--- config.mk ---
export PLATFORM = ihp-sg13g2
export DESIGN_NAME = seq_multdiv_alu
export DESIGN_NICKNAME = d
export VERILOG_FILES = /design/src/rtl/alu_pkg.sv /design/src/rtl/multdiv_iter.sv /design/src/rtl/seq_multdiv_alu.sv
export SDC_FILE = /design/constraint.sdc
export NUM_CORES = 1
export LEC_CHECK = 0
export ABC_AREA = 1
export BUFFER_PORTS_ARGS = -buffer_cell sg13g2_buf_4
export CAP_MARGIN = 0
export CORE_MARGIN = 18
export CORE_UTILIZATION = 40
export CTS_BUF_LIST = sg13g2_buf_8
export DETAILED_ROUTE_END_ITERATION = 7
export GPL_TIMING_DRIVEN = 0
export PLACE_DENSITY_LB_ADDON = 0.08
export SLEW_MARGIN = 20
export SYNTH_ARGS = -nofsm -noshare
export SYNTH_HDL_FRONTEND = slang
export SYNTH_HIERARCHICAL = 1
export SYNTH_SLANG_ARGS = --single-unit
--- constraint.sdc ---
create_clock -name clock -period 14 [get_ports clock]
set_input_delay 2.8 -clock clock [delete_from_list [all_inputs] [get_ports clock]]
set_output_delay 2.8 -clock clock [all_outputs]
set_load 0.05 [all_outputs]
--- src/rtl/alu_pkg.sv ---
// Shared opcodes, FSM states and signed-overflow helper for seq_multdiv_alu.
package alu_pkg;

    localparam logic [4:0] OP_ADD = 5'b00000;
    localparam logic [4:0] OP_SUB = 5'b00001;
    localparam logic [4:0] OP_AND = 5'b00010;
    localparam logic [4:0] OP_OR  = 5'b00011;
    localparam logic [4:0] OP_SLL = 5'b00100;
    localparam logic [4:0] OP_SRA = 5'b00101;
    localparam logic [4:0] OP_MUL = 5'b00110;
    localparam logic [4:0] OP_DIV = 5'b00111;

    typedef enum logic [1:0] {
        IDLE = 2'b00,
        BUSY = 2'b01,
        DONE = 2'b10
    } state_e;

    // Subtraction is A + ~B + 1, so the effective B sign is inverted.
    function automatic logic signed_ovf(input logic a_msb, input logic b_msb,
                                        input logic r_msb, input logic is_sub);
        logic b_eff;
        b_eff = b_msb ^ is_sub;
        return (a_msb == b_eff) && (r_msb != a_msb);
    endfunction

endpackage

--- src/rtl/multdiv_iter.sv ---
// Iterative signed multiply (radix-2 shift-add) and restoring divide on magnitudes.
// Divider datapath exists only when SEQ_MULTDIV_DIV_EN is defined.
module multdiv_iter #(
    parameter int unsigned WIDTH = 32
) (
    input  logic             clock,
    input  logic             reset,
    input  logic             start,
    input  logic             is_div,
    input  logic [WIDTH-1:0] op_a,
    input  logic [WIDTH-1:0] op_b,
    output logic             done,
    output logic [WIDTH-1:0] result,
    output logic             ovf,
    output logic             exc
);

    localparam int unsigned CNT_W = $clog2(WIDTH);

    logic               busy_q, busy_d;
    logic [CNT_W-1:0]   cnt_q, cnt_d;
    logic [2*WIDTH-1:0] acc_q, acc_d;
    logic [WIDTH-1:0]   mag_q, mag_d;
    logic               neg_q, neg_d;
    logic               go;
    logic [WIDTH-1:0]   a_mag, b_mag;
    logic [WIDTH:0]     upper;
    logic [2*WIDTH-1:0] prod;

`ifdef SEQ_MULTDIV_DIV_EN
    localparam logic [WIDTH-1:0] MIN_VAL = {1'b1, {(WIDTH-1){1'b0}}};
    logic             div_q, div_d;
    logic             exc_q, exc_d;
    logic [WIDTH:0]   rem_sh, trial;
    logic [WIDTH-1:0] quot;
    assign go = start;
`else
    assign go = start && !is_div;
`endif

    assign a_mag = op_a[WIDTH-1] ? -op_a : op_a;
    assign b_mag = op_b[WIDTH-1] ? -op_b : op_b;

    // Mul: acc = {partial sum, multiplier}. Div: acc = {remainder, quotient/dividend}.
    always_comb begin
        busy_d = busy_q;
        cnt_d  = cnt_q;
        acc_d  = acc_q;
        mag_d  = mag_q;
        neg_d  = neg_q;
        done   = 1'b0;
        upper  = {1'b0, acc_q[2*WIDTH-1:WIDTH]} + (acc_q[0] ? {1'b0, mag_q} : '0);
`ifdef SEQ_MULTDIV_DIV_EN
        div_d  = div_q;
        exc_d  = exc_q;
        rem_sh = {acc_q[2*WIDTH-1:WIDTH], acc_q[WIDTH-1]};
        trial  = rem_sh - {1'b0, mag_q};
`endif
        if (go) begin
            busy_d = 1'b1;
            cnt_d  = '0;
            neg_d  = op_a[WIDTH-1] ^ op_b[WIDTH-1];
            acc_d  = {{WIDTH{1'b0}}, b_mag};
            mag_d  = a_mag;
`ifdef SEQ_MULTDIV_DIV_EN
            div_d  = is_div;
            exc_d  = is_div && ((op_b == '0) || (op_a == MIN_VAL && op_b == '1));
            if (is_div) begin
                acc_d = {{WIDTH{1'b0}}, a_mag};
                mag_d = b_mag;
            end
`endif
        end else if (busy_q) begin
            cnt_d = cnt_q + CNT_W'(1);
            acc_d = {upper, acc_q[WIDTH-1:1]};
`ifdef SEQ_MULTDIV_DIV_EN
            if (div_q) begin
                acc_d = trial[WIDTH] ? {rem_sh[WIDTH-1:0], acc_q[WIDTH-2:0], 1'b0}
                                     : {trial[WIDTH-1:0], acc_q[WIDTH-2:0], 1'b1};
            end
`endif
            if (cnt_q == CNT_W'(WIDTH-1)) begin
                busy_d = 1'b0;
                done   = 1'b1;
            end
        end
    end

    // Result is taken from the final iteration's next value so the top can register it on done.
    always_comb begin
        prod   = neg_q ? -acc_d : acc_d;
        result = prod[WIDTH-1:0];
        ovf    = !((&prod[2*WIDTH-1:WIDTH-1]) || !(|prod[2*WIDTH-1:WIDTH-1]));
        exc    = 1'b0;
`ifdef SEQ_MULTDIV_DIV_EN
        quot   = neg_q ? -acc_d[WIDTH-1:0] : acc_d[WIDTH-1:0];
        if (div_q) begin
            result = (mag_q == '0) ? '0 : quot;
            ovf    = 1'b0;
            exc    = exc_q;
        end
`endif
    end

    always_ff @(posedge clock) begin
        if (reset) begin
            busy_q <= 1'b0;
            cnt_q  <= '0;
            acc_q  <= '0;
            mag_q  <= '0;
            neg_q  <= 1'b0;
`ifdef SEQ_MULTDIV_DIV_EN
            div_q  <= 1'b0;
            exc_q  <= 1'b0;
`endif
        end else begin
            busy_q <= busy_d;
            cnt_q  <= cnt_d;
            acc_q  <= acc_d;
            mag_q  <= mag_d;
            neg_q  <= neg_d;
`ifdef SEQ_MULTDIV_DIV_EN
            div_q  <= div_d;
            exc_q  <= exc_d;
`endif
        end
    end

endmodule

--- src/rtl/seq_multdiv_alu.sv ---
// Registered ALU with valid/ready handshake and iterative signed mul/div.
// Define SEQ_MULTDIV_DIV_EN to include the divider; otherwise div completes at once with exception.
module seq_multdiv_alu
    import alu_pkg::*;
#(
    parameter int unsigned WIDTH   = 32,
    parameter int unsigned SHAMT_W = 5
) (
    input  logic               clock,
    input  logic               reset,
    input  logic               in_valid,
    output logic               in_ready,
    input  logic [WIDTH-1:0]   data_operandA,
    input  logic [WIDTH-1:0]   data_operandB,
    input  logic [4:0]         ctrl_ALUopcode,
    input  logic [SHAMT_W-1:0] ctrl_shiftamt,
    output logic               out_valid,
    output logic [WIDTH-1:0]   data_result,
    output logic               isNotEqual,
    output logic               isLessThan,
    output logic               overflow,
    output logic               exception
);

    state_e           state_q, state_d;
    logic             out_valid_q, out_valid_d;
    logic [WIDTH-1:0] result_q, result_d;
    logic             ne_q, ne_d, lt_q, lt_d, ovf_q, ovf_d, exc_q, exc_d;
    logic             pend_ne_q, pend_ne_d, pend_lt_q, pend_lt_d;

    logic             accept, is_multi, start;
    logic [WIDTH-1:0] sum, diff, alu_res;
    logic             sub_ovf, flag_ne, flag_lt, alu_ovf, alu_exc;
    logic             core_done, core_ovf, core_exc;
    logic [WIDTH-1:0] core_result;

    assign in_ready = (state_q != BUSY);
    assign accept   = in_valid && in_ready;
    assign sum      = data_operandA + data_operandB;
    assign diff     = data_operandA - data_operandB;
    assign sub_ovf  = signed_ovf(data_operandA[WIDTH-1], data_operandB[WIDTH-1], diff[WIDTH-1], 1'b1);
    assign flag_ne  = |diff;
    assign flag_lt  = diff[WIDTH-1] ^ sub_ovf;
`ifdef SEQ_MULTDIV_DIV_EN
    assign is_multi = (ctrl_ALUopcode == OP_MUL) || (ctrl_ALUopcode == OP_DIV);
`else
    assign is_multi = (ctrl_ALUopcode == OP_MUL);
`endif
    assign start    = accept && is_multi;

    multdiv_iter #(.WIDTH(WIDTH)) u_multdiv (
        .clock  (clock),
        .reset  (reset),
        .start  (start),
        .is_div (ctrl_ALUopcode == OP_DIV),
        .op_a   (data_operandA),
        .op_b   (data_operandB),
        .done   (core_done),
        .result (core_result),
        .ovf    (core_ovf),
        .exc    (core_exc)
    );

    always_comb begin
        alu_res = '0;
        alu_ovf = 1'b0;
        alu_exc = 1'b0;
        case (ctrl_ALUopcode)
            OP_ADD: begin
                alu_res = sum;
                alu_ovf = signed_ovf(data_operandA[WIDTH-1], data_operandB[WIDTH-1], sum[WIDTH-1], 1'b0);
            end
            OP_SUB: begin
                alu_res = diff;
                alu_ovf = sub_ovf;
            end
            OP_AND: alu_res = data_operandA & data_operandB;
            OP_OR:  alu_res = data_operandA | data_operandB;
            OP_SLL: alu_res = data_operandA << ctrl_shiftamt;
            OP_SRA: alu_res = $signed(data_operandA) >>> ctrl_shiftamt;
`ifndef SEQ_MULTDIV_DIV_EN
            OP_DIV: alu_exc = 1'b1;
`endif
            default: ;
        endcase
    end

    // Compare flags of a mul/div are captured at acceptance and published at completion.
    always_comb begin
        state_d     = state_q;
        out_valid_d = 1'b0;
        result_d    = result_q;
        ne_d        = ne_q;
        lt_d        = lt_q;
        ovf_d       = ovf_q;
        exc_d       = exc_q;
        pend_ne_d   = pend_ne_q;
        pend_lt_d   = pend_lt_q;
        case (state_q)
            IDLE, DONE: begin
                state_d = IDLE;
                if (accept && is_multi) begin
                    state_d   = BUSY;
                    pend_ne_d = flag_ne;
                    pend_lt_d = flag_lt;
                end else if (accept) begin
                    state_d     = DONE;
                    out_valid_d = 1'b1;
                    result_d    = alu_res;
                    ne_d        = flag_ne;
                    lt_d        = flag_lt;
                    ovf_d       = alu_ovf;
                    exc_d       = alu_exc;
                end
            end
            BUSY: begin
                if (core_done) begin
                    state_d     = DONE;
                    out_valid_d = 1'b1;
                    result_d    = core_result;
                    ne_d        = pend_ne_q;
                    lt_d        = pend_lt_q;
                    ovf_d       = core_ovf;
                    exc_d       = core_exc;
                end
            end
            default: state_d = IDLE;
        endcase
    end

    always_ff @(posedge clock) begin
        if (reset) begin
            state_q     <= IDLE;
            out_valid_q <= 1'b0;
            result_q    <= '0;
            ne_q        <= 1'b0;
            lt_q        <= 1'b0;
            ovf_q       <= 1'b0;
            exc_q       <= 1'b0;
            pend_ne_q   <= 1'b0;
            pend_lt_q   <= 1'b0;
        end else begin
            state_q     <= state_d;
            out_valid_q <= out_valid_d;
            result_q    <= result_d;
            ne_q        <= ne_d;
            lt_q        <= lt_d;
            ovf_q       <= ovf_d;
            exc_q       <= exc_d;
            pend_ne_q   <= pend_ne_d;
            pend_lt_q   <= pend_lt_d;
        end
    end

    assign out_valid   = out_valid_q;
    assign data_result = result_q;
    assign isNotEqual  = ne_q;
    assign isLessThan  = lt_q;
    assign overflow    = ovf_q;
    assign exception   = exc_q;

endmodule

==> impl_metrics.tcl, run 1 <==
set metrics [dict create \
    min_period_ns 7.87 \
    first_iter_violations 2050 \
    wl_mm 111 \
    peakVddDrop_mv 0.962 \
    antenna_cells 0 \
    tns_ns 0 \
    yosysSeqAreaShare 0.213 \
    tightest_slew_ns 0.387 \
    status "finished with violations" \
    start_kind "input pin" \
    syn_area_um2 33100 \
    gp_congestion 0.586 \
    slew_violations 0 \
    post-cts-setup-buffer-count 0 \
    critPathLaunch "ctrl_ALUopcode[2]" \
    antenna_left 0 \
    rows 75 \
    netSwitchingFraction 0.277 \
    grtUsageTotal 0.139 \
    fp.dieH_um 324 \
    placed_area_um2 36800 \
    dp_hpwl_mm 96.1 \
    r2r-start "state_q[0]" \
    worstPathMaxFanout 8 \
    drv_cap 0 \
    clk_latency_ns 0.35 \
    pwr-share-seq 0.443 \
    via_per_inst 6.33 \
    layout_common_cells "607 x nand2_1, 410 x a21oi_1, 386 x inv_1" \
    stdcell_count 3651 \
    final_cell_area_um2 38000 \
    path_clk_slew_ns 0.03 \
    critical_path_class "in -> reg" \
    grt_setup_unrepaired "no" \
    nFillCells 5374 \
    p_comb_frac 0.237 \
    violations "max-fanout violations" \
    power_mw 1.29 \
    arrival_ns 8.09 \
    io_pins 115 \
    synthDominantCellAreaShare 0.213 \
    synth.distinct_cells 36 \
    synth_largest_area_cell "dfrbpq_1" \
    hold_depth 2 \
    drive_gt1_frac 0.0874 \
    grt_pass1_wl_mm 162 \
    setup_violations 0 \
    max_freq_mhz 127 \
    synth.area.top_cells "dfrbpq_1 21%, nand2_1 13%, a21oi_1 11%" \
    min_path_type "reg -> reg" \
    period_share 0.562 \
    ctsHoldBuffers 0 \
    leakagePower_nw 2810 \
    max-slew-margin-rel 0.846 \
    critPathRequiredTime_ns 14.22 \
    postSynthAreaPerCell_um2 10.4 \
    wl_per_cell_um 30.5 \
    antenna_found_initial 0 \
    initial_core_util 0.406 \
    cts_tree "built" \
    grt_max_degree 17 \
    dieArea_um2 105000 \
    p_int_uw 929 \
    cp_slowest_cell "nand4_1" \
    root_buffer "buf_8" \
    final_common_cell "nand2_1" \
    coreArea_um2 81400 \
    clock_sinks 144 \
    grt_pass1_vias 21800 \
    hp-start "u_multdiv/cnt_q[2]" \
    tap_cells 0 \
    htree_levels 5 \
    dp.cells 3586 \
    timing.critical_path.mode_cell "nand2_1" \
    worst_path_largest_cell_delay_ns 0.35 \
    powerDensity_nw_per_um2 33.9 \
    r2r_cells 43 \
    endpoint_kind "register" \
    dr.pass1.iters 5 \
    route.detailed.drc 0 \
    pwr-share-clk 0.319 \
    final_hold_viol_count 0 \
    routed-via-count 23100 \
    numCtsBuffers 49 \
    syn2layout_area_growth_pct 15.0 \
    drv_fanout 1 \
    clockBufferDepth 3 \
    cts_resized 0 \
    place.port_buffers 108 \
    die_w_um 324 \
    ys_ff_latch 144 \
    yosys_warnings 4 \
    fin_nets 3714 \
    skew_ns 0.0232 \
    gr-total-overflow 0 \
    syn_inst 3183 \
    switching_power_uw 357 \
]
-- per-stage QoR --
| stage | worst slack, ns | util | hold WS (ns) |
|---|---|---|---|
| after detailed placement | 5.84 | 0.452 | 0.297 |
| after floorplan | 7.57 | - | 0.280 |
| final | 6.13 | 0.467 | 0.307 |
| after global placement | 6.08 | 0.438 | 0.291 |
| after global routing | 5.56 | 0.467 | 0.324 |
| after CTS | 6.20 | 0.467 | 0.305 |
-- flip-flops by register name, summed over array words and instances (netlist names), 2 cells and up --
register	count
data_result	32
u_multdiv/mag_q	32
u_multdiv/acc_q	64
u_multdiv/cnt_q	5
state_q	2
-- area by class of cell --
cell class                      count  area (µm²)  area share
Tie cell                          145        1050      0.0277
Sequential cell                   144        7050       0.186
Buffer                            187        1460      0.0385
Inverter                          374        2040      0.0537
Timing Repair Buffer              261        2680      0.0704
Multi-Input combinational cell   2475       22500       0.591
Clock buffer                       49        1160      0.0304
Clock inverter                     16        87.1     0.00229
-- routing by layer --
layer / track usage / wire (µm) / share of wire
Metal5: 0.00204 / 773 / 0.0069
Metal4: 0.0142 / 10900 / 0.098
Metal3: 0.214 / 47500 / 0.43
Metal2: 0.337 / 52300 / 0.47
-- final timing paths --
path,endpoint,slack (ns)
worst max-delay path,overflow,6.13
worst min-delay path,u_multdiv/cnt_q[2],0.31
worst max register to register,overflow,7.81
worst min register to register,u_multdiv/cnt_q[2],0.31
-- cell families after synthesis --
logic type | synth area share
AOI/OAI and AO/OA | 0.198
xor gates and xnor gates | 0.0557
buffers and inverters | 0.106
DFF | 0.213
muxes | 0.0181
other | 0.000658
and+or+nand+nor | 0.408
-- power by group through the flow --
stage | Clock [mW] | Combinational [mW] | Sequential (mW)
detailed placement | 0 | 0.298 | 0.576
floorplan | 0 | 0.189 | 0.581
global route | 0.434 | 0.334 | 0.572
finish | 0.411 | 0.306 | 0.571
global placement | 0 | 0.286 | 0.576
CTS | 0.411 | 0.300 | 0.572
-- cell usage after synthesis --
master,n
o21ai_1,220
nor3_2,5
xor2_1,27
a21o_1,18
and3_1,15
tielo,1
a21oi_2,8
dfrbpq_1,144
xnor2_1,100
nand4_1,22
a22oi_1,18
a221oi_1,21
mux2_1,33
nor2_2,14
inv_1,370
or4_1,2
buf_2,15
nor2b_1,52
buf_8,3
nand2_1,607
nand2b_1,114
tiehi,2
nand2_2,98
nor4_1,7
buf_4,4
nand2b_2,8
inv_2,4
nor2b_2,2
and2_2,1
and2_1,4
a21oi_1,410
nor3_1,59
nor2_1,321
nand3_1,271
buf_1,165
nand3b_1,18
-- critical path: cells and delay by family --
kind / cells / cell delay [ns]
AOI/OAI and AO/OA: 2 / 0.17
buffers and inverters: 6 / 0.64
xor gates and xnor gates: 1 / 0.10
and+or+nand+nor: 33 / 4.40
No activity file was read; power rests on OpenSTA's default activity.
==> inputs of run 2 (changes only) <==
ABC_AREA = 0   (was 1)
clock period = 7.5 ns   (was 14 ns; I/O delays follow)
==> run 2 against run 1 <==
Compared with the run above: register-to-register slack got worse by 6.4 ns; the run still ends with max-fanout violations unresolved; setup slack got worse by 5.5 ns; clock power increased by 88%; design area increased by 19%; total power increased by 99%; critical endpoint unchanged; non-clock buffer count increased by 344; utilization decreased by 1.1 points; area after synthesis increased by 21%; sequential cell count unchanged; sequential share of layout area decreased by 3.0 points.
==> impl_metrics.tcl, run 2 <==
set metrics [dict create \
    cp_slowest_cell "nor3_1" \
    dp.cells 3931 \
    fin_ws_ns 0.674 \
    drive_gt1_frac 0.0716 \
    grt_setup_unrepaired "no" \
    clk_latency_ns 0.35 \
    synthDominantCellAreaShare 0.176 \
    dp_hpwl_mm 121 \
    coreArea_um2 99200 \
    endpoint_kind "register" \
    wl_per_cell_um 35.8 \
    die_w_um 353 \
    critPathRequiredTime_ns 7.72 \
    arrival_ns 7.05 \
    largest_register "u_multdiv/acc_q" \
    stdcell_count 3998 \
    routed-via-count 27300 \
    min_period_ns 6.83 \
    grt_max_degree 17 \
    yosysSeqAreaShare 0.176 \
    drv_fanout 1 \
    tap_cells 0 \
    wl_metal4_mm 15.5 \
    synth.area.top_cells "dfrbpq_1 18%, o21ai_1 7.6%, mux2_1 6.7%" \
    holdWs_ns 0.296 \
    slew_violations 0 \
    dieArea_um2 124000 \
    synth.distinct_cells 42 \
    final_common_cell "buf_1" \
    synth-main-ff-cell "dfrbpq_1" \
    root_buffer "buf_8" \
    gp_congestion 0.596 \
    grt_pass1_wl_mm 203 \
    hold_depth 2 \
    place.port_buffers 87 \
    postSynthAreaPerCell_um2 11.6 \
    wl_metal2_mm 62.8 \
    setup_violations 0 \
    syn_inst 3472 \
    grtUsageTotal 0.148 \
    synth_largest_area_cell "dfrbpq_1" \
    fin_nets 4059 \
    skew_ns 0.0127 \
    yosys_warnings 4 \
    first_iter_violations 2501 \
    syn_area_um2 40100 \
    route.detailed.drc 0 \
    peakVddDrop_mv 1.46 \
    tightest_slew_ns 0.630 \
    fp.dieH_um 353 \
    r2r_cells 41 \
    clockBufferDepth 3 \
    syn2layout_area_growth_pct 13.0 \
    largest_reg_flops 64 \
    io_pins 115 \
    htree_levels 5 \
    leakagePower_nw 3500 \
    dr.pass1.iters 5 \
    max_freq_mhz 147 \
    place_ws_ns 0.288 \
    period_share 0.910 \
    clock_sinks 144 \
    status "finished with violations" \
    worst_path_largest_cell_delay_ns 0.34 \
    synth_commonest_cells "367 x nor2_1, 353 x buf_1, 335 x o21ai_1, 316 x nand2_1, 264 x a21oi_1" \
    ys_ff_latch 144 \
    synth_most_common_cell "nor2_1" \
    cts_tree "built" \
    timing.critical_path.mode_cell "buf_1" \
    rows 83 \
    start_kind "input pin" \
    top_layer "Metal5" \
    cts_resized 0 \
    path_clk_slew_ns 0.03 \
    layout_common_cells "583 x buf_1, 367 x nor2_1, 335 x o21ai_1" \
    ctsHoldBuffers 0 \
    max-slew-margin-rel 0.749 \
    power_mw 2.57 \
    via_per_inst 6.83 \
    route.metal3.wl_mm 64.2 \
    numCtsBuffers 49 \
    post-cts-setup-buffer-count 0 \
    antenna_left 0 \
    final_hold_viol_count 0 \
    grt_pass1_vias 25800 \
    drv_cap 0 \
    critical_path_class "in -> reg" \
    worstPathMaxFanout 8 \
    tns_ns 0 \
    violations "max-fanout violations" \
    min_path_type "reg -> reg" \
    powerDensity_nw_per_um2 56.6 \
    gr-total-overflow 0 \
    antenna_found_initial 3 \
    wl_mm 143 \
    initial_core_util 0.404 \
]
==> run 2: path summary, 6_finish.rpt <==
path | end | start | slack [ns]
hold reg to reg | data_result[6] | data_result[6] | 0.30
hold / removal | data_result[6] | data_result[6] | 0.30
setup reg to reg | overflow | state_q[0] | 1.40
setup / recovery | overflow | ctrl_ALUopcode[1] | 0.67
==> run 2: report_power, final <==
part / switching [mW] / internal, mW
Combinational: 0.451 / 0.279
Clock: 0.284 / 0.485
Sequential: 0.00508 / 1.06
==> run 2: per-stage QoR <==
| stage | cell area, µm² | utilization |
|---|---|---|
| 2_1_floorplan | 41100 | - |
| 3_3_place_gp | 42400 | 0.427 |
| 3_5_place_dp | 44100 | 0.444 |
| 4_1_cts | 45300 | 0.457 |
| 5_1_grt | 45300 | 0.457 |
| 6_report | 45300 | 0.457 |
==> run 2: kinds of logic (layout without fill, tap and decap cells) <==
group	count (synthesis)	after routing	share of synthesized area
compound gates	820	820	0.207
xor+xnor	199	199	0.0720
buf+inv	583	965	0.115
flops	144	144	0.176
mux	172	172	0.0893
other cells	3	147	0.000543
simple gates	1551	1551	0.340
==> run 2: per-layer routing <==
metal | track usage | up-vias
Metal1 | - | 13000
Metal2 | 0.341 | 12800
Metal4 | 0.0202 | 57
Metal3 | 0.241 | 1481
Metal5 | 0.000553 | -
==> run 2: layout make-up <==
type                       count  area (µm²)
antenna                        2        10.9
buffer                       475        4010
clock buffer                  49        1160
clock inverter                16        87.1
fill                        6564       53900
inverter                     108         591
multi-input combinational   2742       28400
sequential                   144        7050
tie                          145        1050
timing repair buffer         317        2930
==> run 2: worst max-delay path, delay by kind of cell <==
family | cells | cell delay (ns)
AOI/OAI and AO/OA | 3 | 0.24
buffers and inverters | 13 | 2.11
muxes | 2 | 0.41
and+or+nand+nor | 17 | 2.77
==> inputs of run 3 (changes only) <==
SYNTH_HIERARCHICAL = default   (was 1)
==> run 3 against run 2 <==
Compared with the run above: the flow still finishes with violations (max-fanout violations); largest cell class unchanged; die area shrank 10%; hold slack gained 0.0036 ns; sequential share of layout area grew 2.0 points; critical endpoint unchanged; via count shrank 12%; largest power group unchanged.
==> impl_metrics.tcl, run 3 <==
set metrics [dict create \
    slew_violations 0 \
    gr-total-overflow 0 \
    clock_sinks 144 \
    grt_setup_unrepaired "no" \
    final_hold_viol_count 0 \
    endpoint_kind "register" \
    worst_path_largest_cell_delay_ns 0.32 \
    synthDominantCellAreaShare 0.198 \
    worstPathMaxFanout 8 \
    r2r-start "u_multdiv.busy_q" \
    placed_area_um2 39000 \
    tns_ns 0 \
    root_buffer "buf_8" \
    reg2reg_slack_ns 1.68 \
    largest_reg_flops 64 \
    final_cell_area_um2 40200 \
    numCtsBuffers 49 \
    place_ws_ns 0.878 \
    layout_common_cells "534 x buf_1, 465 x nor2_1, 318 x nand2_1" \
    grtUsageTotal 0.146 \
    hp-start "data_result[30]" \
    max_freq_mhz 157 \
    pwr-share-seq 0.432 \
    min_path_type "reg -> reg" \
    io_pins 115 \
    postSynthAreaPerCell_um2 11.6 \
    largest_register "u_multdiv.acc_q" \
    peakVddDrop_mv 2.77 \
    gp_congestion 0.640 \
    post-cts-setup-buffer-count 0 \
    grt_pass1_wl_mm 182 \
    syn_area_um2 35600 \
    syn_inst 3080 \
    drv_fanout 1 \
    powerDensity_nw_per_um2 61.1 \
    skew_ns 0.0181 \
    ys_ff_latch 144 \
    clockBufferDepth 3 \
    antenna_left 0 \
    violations "max-fanout violations" \
    synth.distinct_cells 39 \
    initial_core_util 0.406 \
    max-slew-margin-rel 0.803 \
    drv_cap 0 \
    wl_per_cell_um 35.7 \
    final_common_cell "buf_1" \
    antenna_cells 0 \
    synth_commonest_cells "465 x nor2_1, 321 x buf_1, 318 x nand2_1, 275 x a21oi_1, 272 x o21ai_1" \
    hold_end "data_result[30]" \
    path_clk_slew_ns 0.03 \
    htree_levels 5 \
    r2r_cells 30 \
    cts_tree "built" \
    p_comb_frac 0.258 \
    syn2layout_area_growth_pct 13.0 \
    dp_hpwl_mm 109 \
    route.detailed.drc 0 \
    routed-via-count 24000 \
    synth.area.top_cells "dfrbpq_1 20%, nor2_1 9.5%, mux2_1 8.4%" \
    yosys_warnings 1 \
    stdcell_count 3557 \
    status "finished with violations" \
    drive_gt1_frac 0.0509 \
    grt_pass1_vias 23100 \
    hold_depth 2 \
    grt_max_degree 17 \
    wl_mm 127 \
    pwr-share-clk 0.309 \
    synth-main-ff-cell "dfrbpq_1" \
    timing.rr.end "overflow" \
    first_iter_violations 2158 \
    ctsHoldBuffers 0 \
    netSwitchingFraction 0.275 \
    fin_nets 3620 \
    dr.pass1.iters 5 \
    power_mw 2.46 \
    clk_latency_ns 0.33 \
    die_w_um 334 \
    cp_slowest_cell "buf_1" \
    yosysSeqAreaShare 0.198 \
    switching_power_uw 676 \
    start_kind "input pin" \
    fin_ws_ns 1.11 \
    period_share 0.852 \
    synth_most_common_cell "nor2_1" \
    antenna_found_initial 0 \
    cts_resized 0 \
    dieArea_um2 112000 \
    via_per_inst 6.76 \
    critPathRequiredTime_ns 7.70 \
    leakagePower_nw 3090 \
    place.port_buffers 56 \
    critical_path_class "in -> reg" \
    nFillCells 5688 \
    dp.cells 3492 \
    p_int_mw 1.78 \
    min_period_ns 6.39 \
    synth_largest_area_cell "dfrbpq_1" \
    tightest_slew_ns 0.493 \
    fp.dieH_um 334 \
    coreArea_um2 87700 \
    tap_cells 0 \
    arrival_ns 6.58 \
    setup_violations 0 \
    rows 78 \
]
==> run 3: changes by cell type in the layout (fill, tap and decap cells not counted), sizes merged, moves of 31 or more <==
cell,previous run,this run
buf,841,702
nand4,59,28
o21ai,335,272
nor2b,98,49
nand3,144,69
nor2,368,469
nor3,147,111
==> run 3: area by class of cell <==
type	instances	area, µm²	area share
multi-input cells	2452	24900	0.618
plain buffers	384	3100	0.0771
clock inverters	16	87.1	0.00217
repair buffers	269	2360	0.0586
inverters	99	541	0.0134
clock buffers	49	1160	0.0287
tie cells	144	1050	0.0260
flip-flops and latches	144	7050	0.175
==> run 3: power by group through the flow <==
stage          combinational, mW  sequential, mW  clock [mW]
4_1_cts                    0.619            1.06       0.765
3_3_place_gp               0.585            1.07           0
2_1_floorplan              0.404            1.08           0
3_5_place_dp               0.616            1.07           0
6_report                   0.635            1.06       0.760
5_1_grt                    0.681            1.06       0.802
==> run 3: critical path, delay by kind of cell <==
kind                   cells  cell delay (ns)
AND/OR/NAND/NOR           13             2.05
buffers and inverters     14             2.31
AO/OA/AOI/OAI              2             0.38
multiplexers               2             0.33
==> run 3: logic make-up (layout without fill, tap and decap cells) <==
kind of cell / Yosys count / after routing / synth area share
xor gates and xnor gates: 208 / 208 / 0.0849
AOI/OAI and AO/OA: 742 / 742 / 0.211
muxes: 172 / 172 / 0.0922
DFF: 144 / 144 / 0.198
and+or+nand+nor: 1330 / 1330 / 0.311
other: 1 / 144 / 0.000204
buffers and inverters: 483 / 817 / 0.102
==> run 3: metal layers <==
layer	vias to the layer above	wire length, µm	GRT usage
Metal1	11400	-	-
Metal2	11300	57000	0.344
Metal3	1372	55100	0.227
Metal4	49	14500	0.0281
Metal5	-	477	0.000427
==> run 3: worst max-delay path by stage <==
stage                      start        to  slack (ns)
2_1_floorplan   data_operandB[1]  overflow        2.10
4_1_cts        ctrl_ALUopcode[0]  overflow        1.21
3_5_place_dp   ctrl_ALUopcode[0]  overflow        0.88
3_3_place_gp    data_operandB[1]  overflow        1.29
6_report       ctrl_ALUopcode[0]  overflow        1.11
5_1_grt        ctrl_ALUopcode[0]  overflow        0.86
==> run 3: through the flow <==
step	utilization	hold slack, ns
2_1_floorplan	-	0.283
3_3_place_gp	0.427	0.291
3_5_place_dp	0.444	0.289
4_1_cts	0.458	0.298
5_1_grt	0.458	0.315
6_report	0.458	0.299
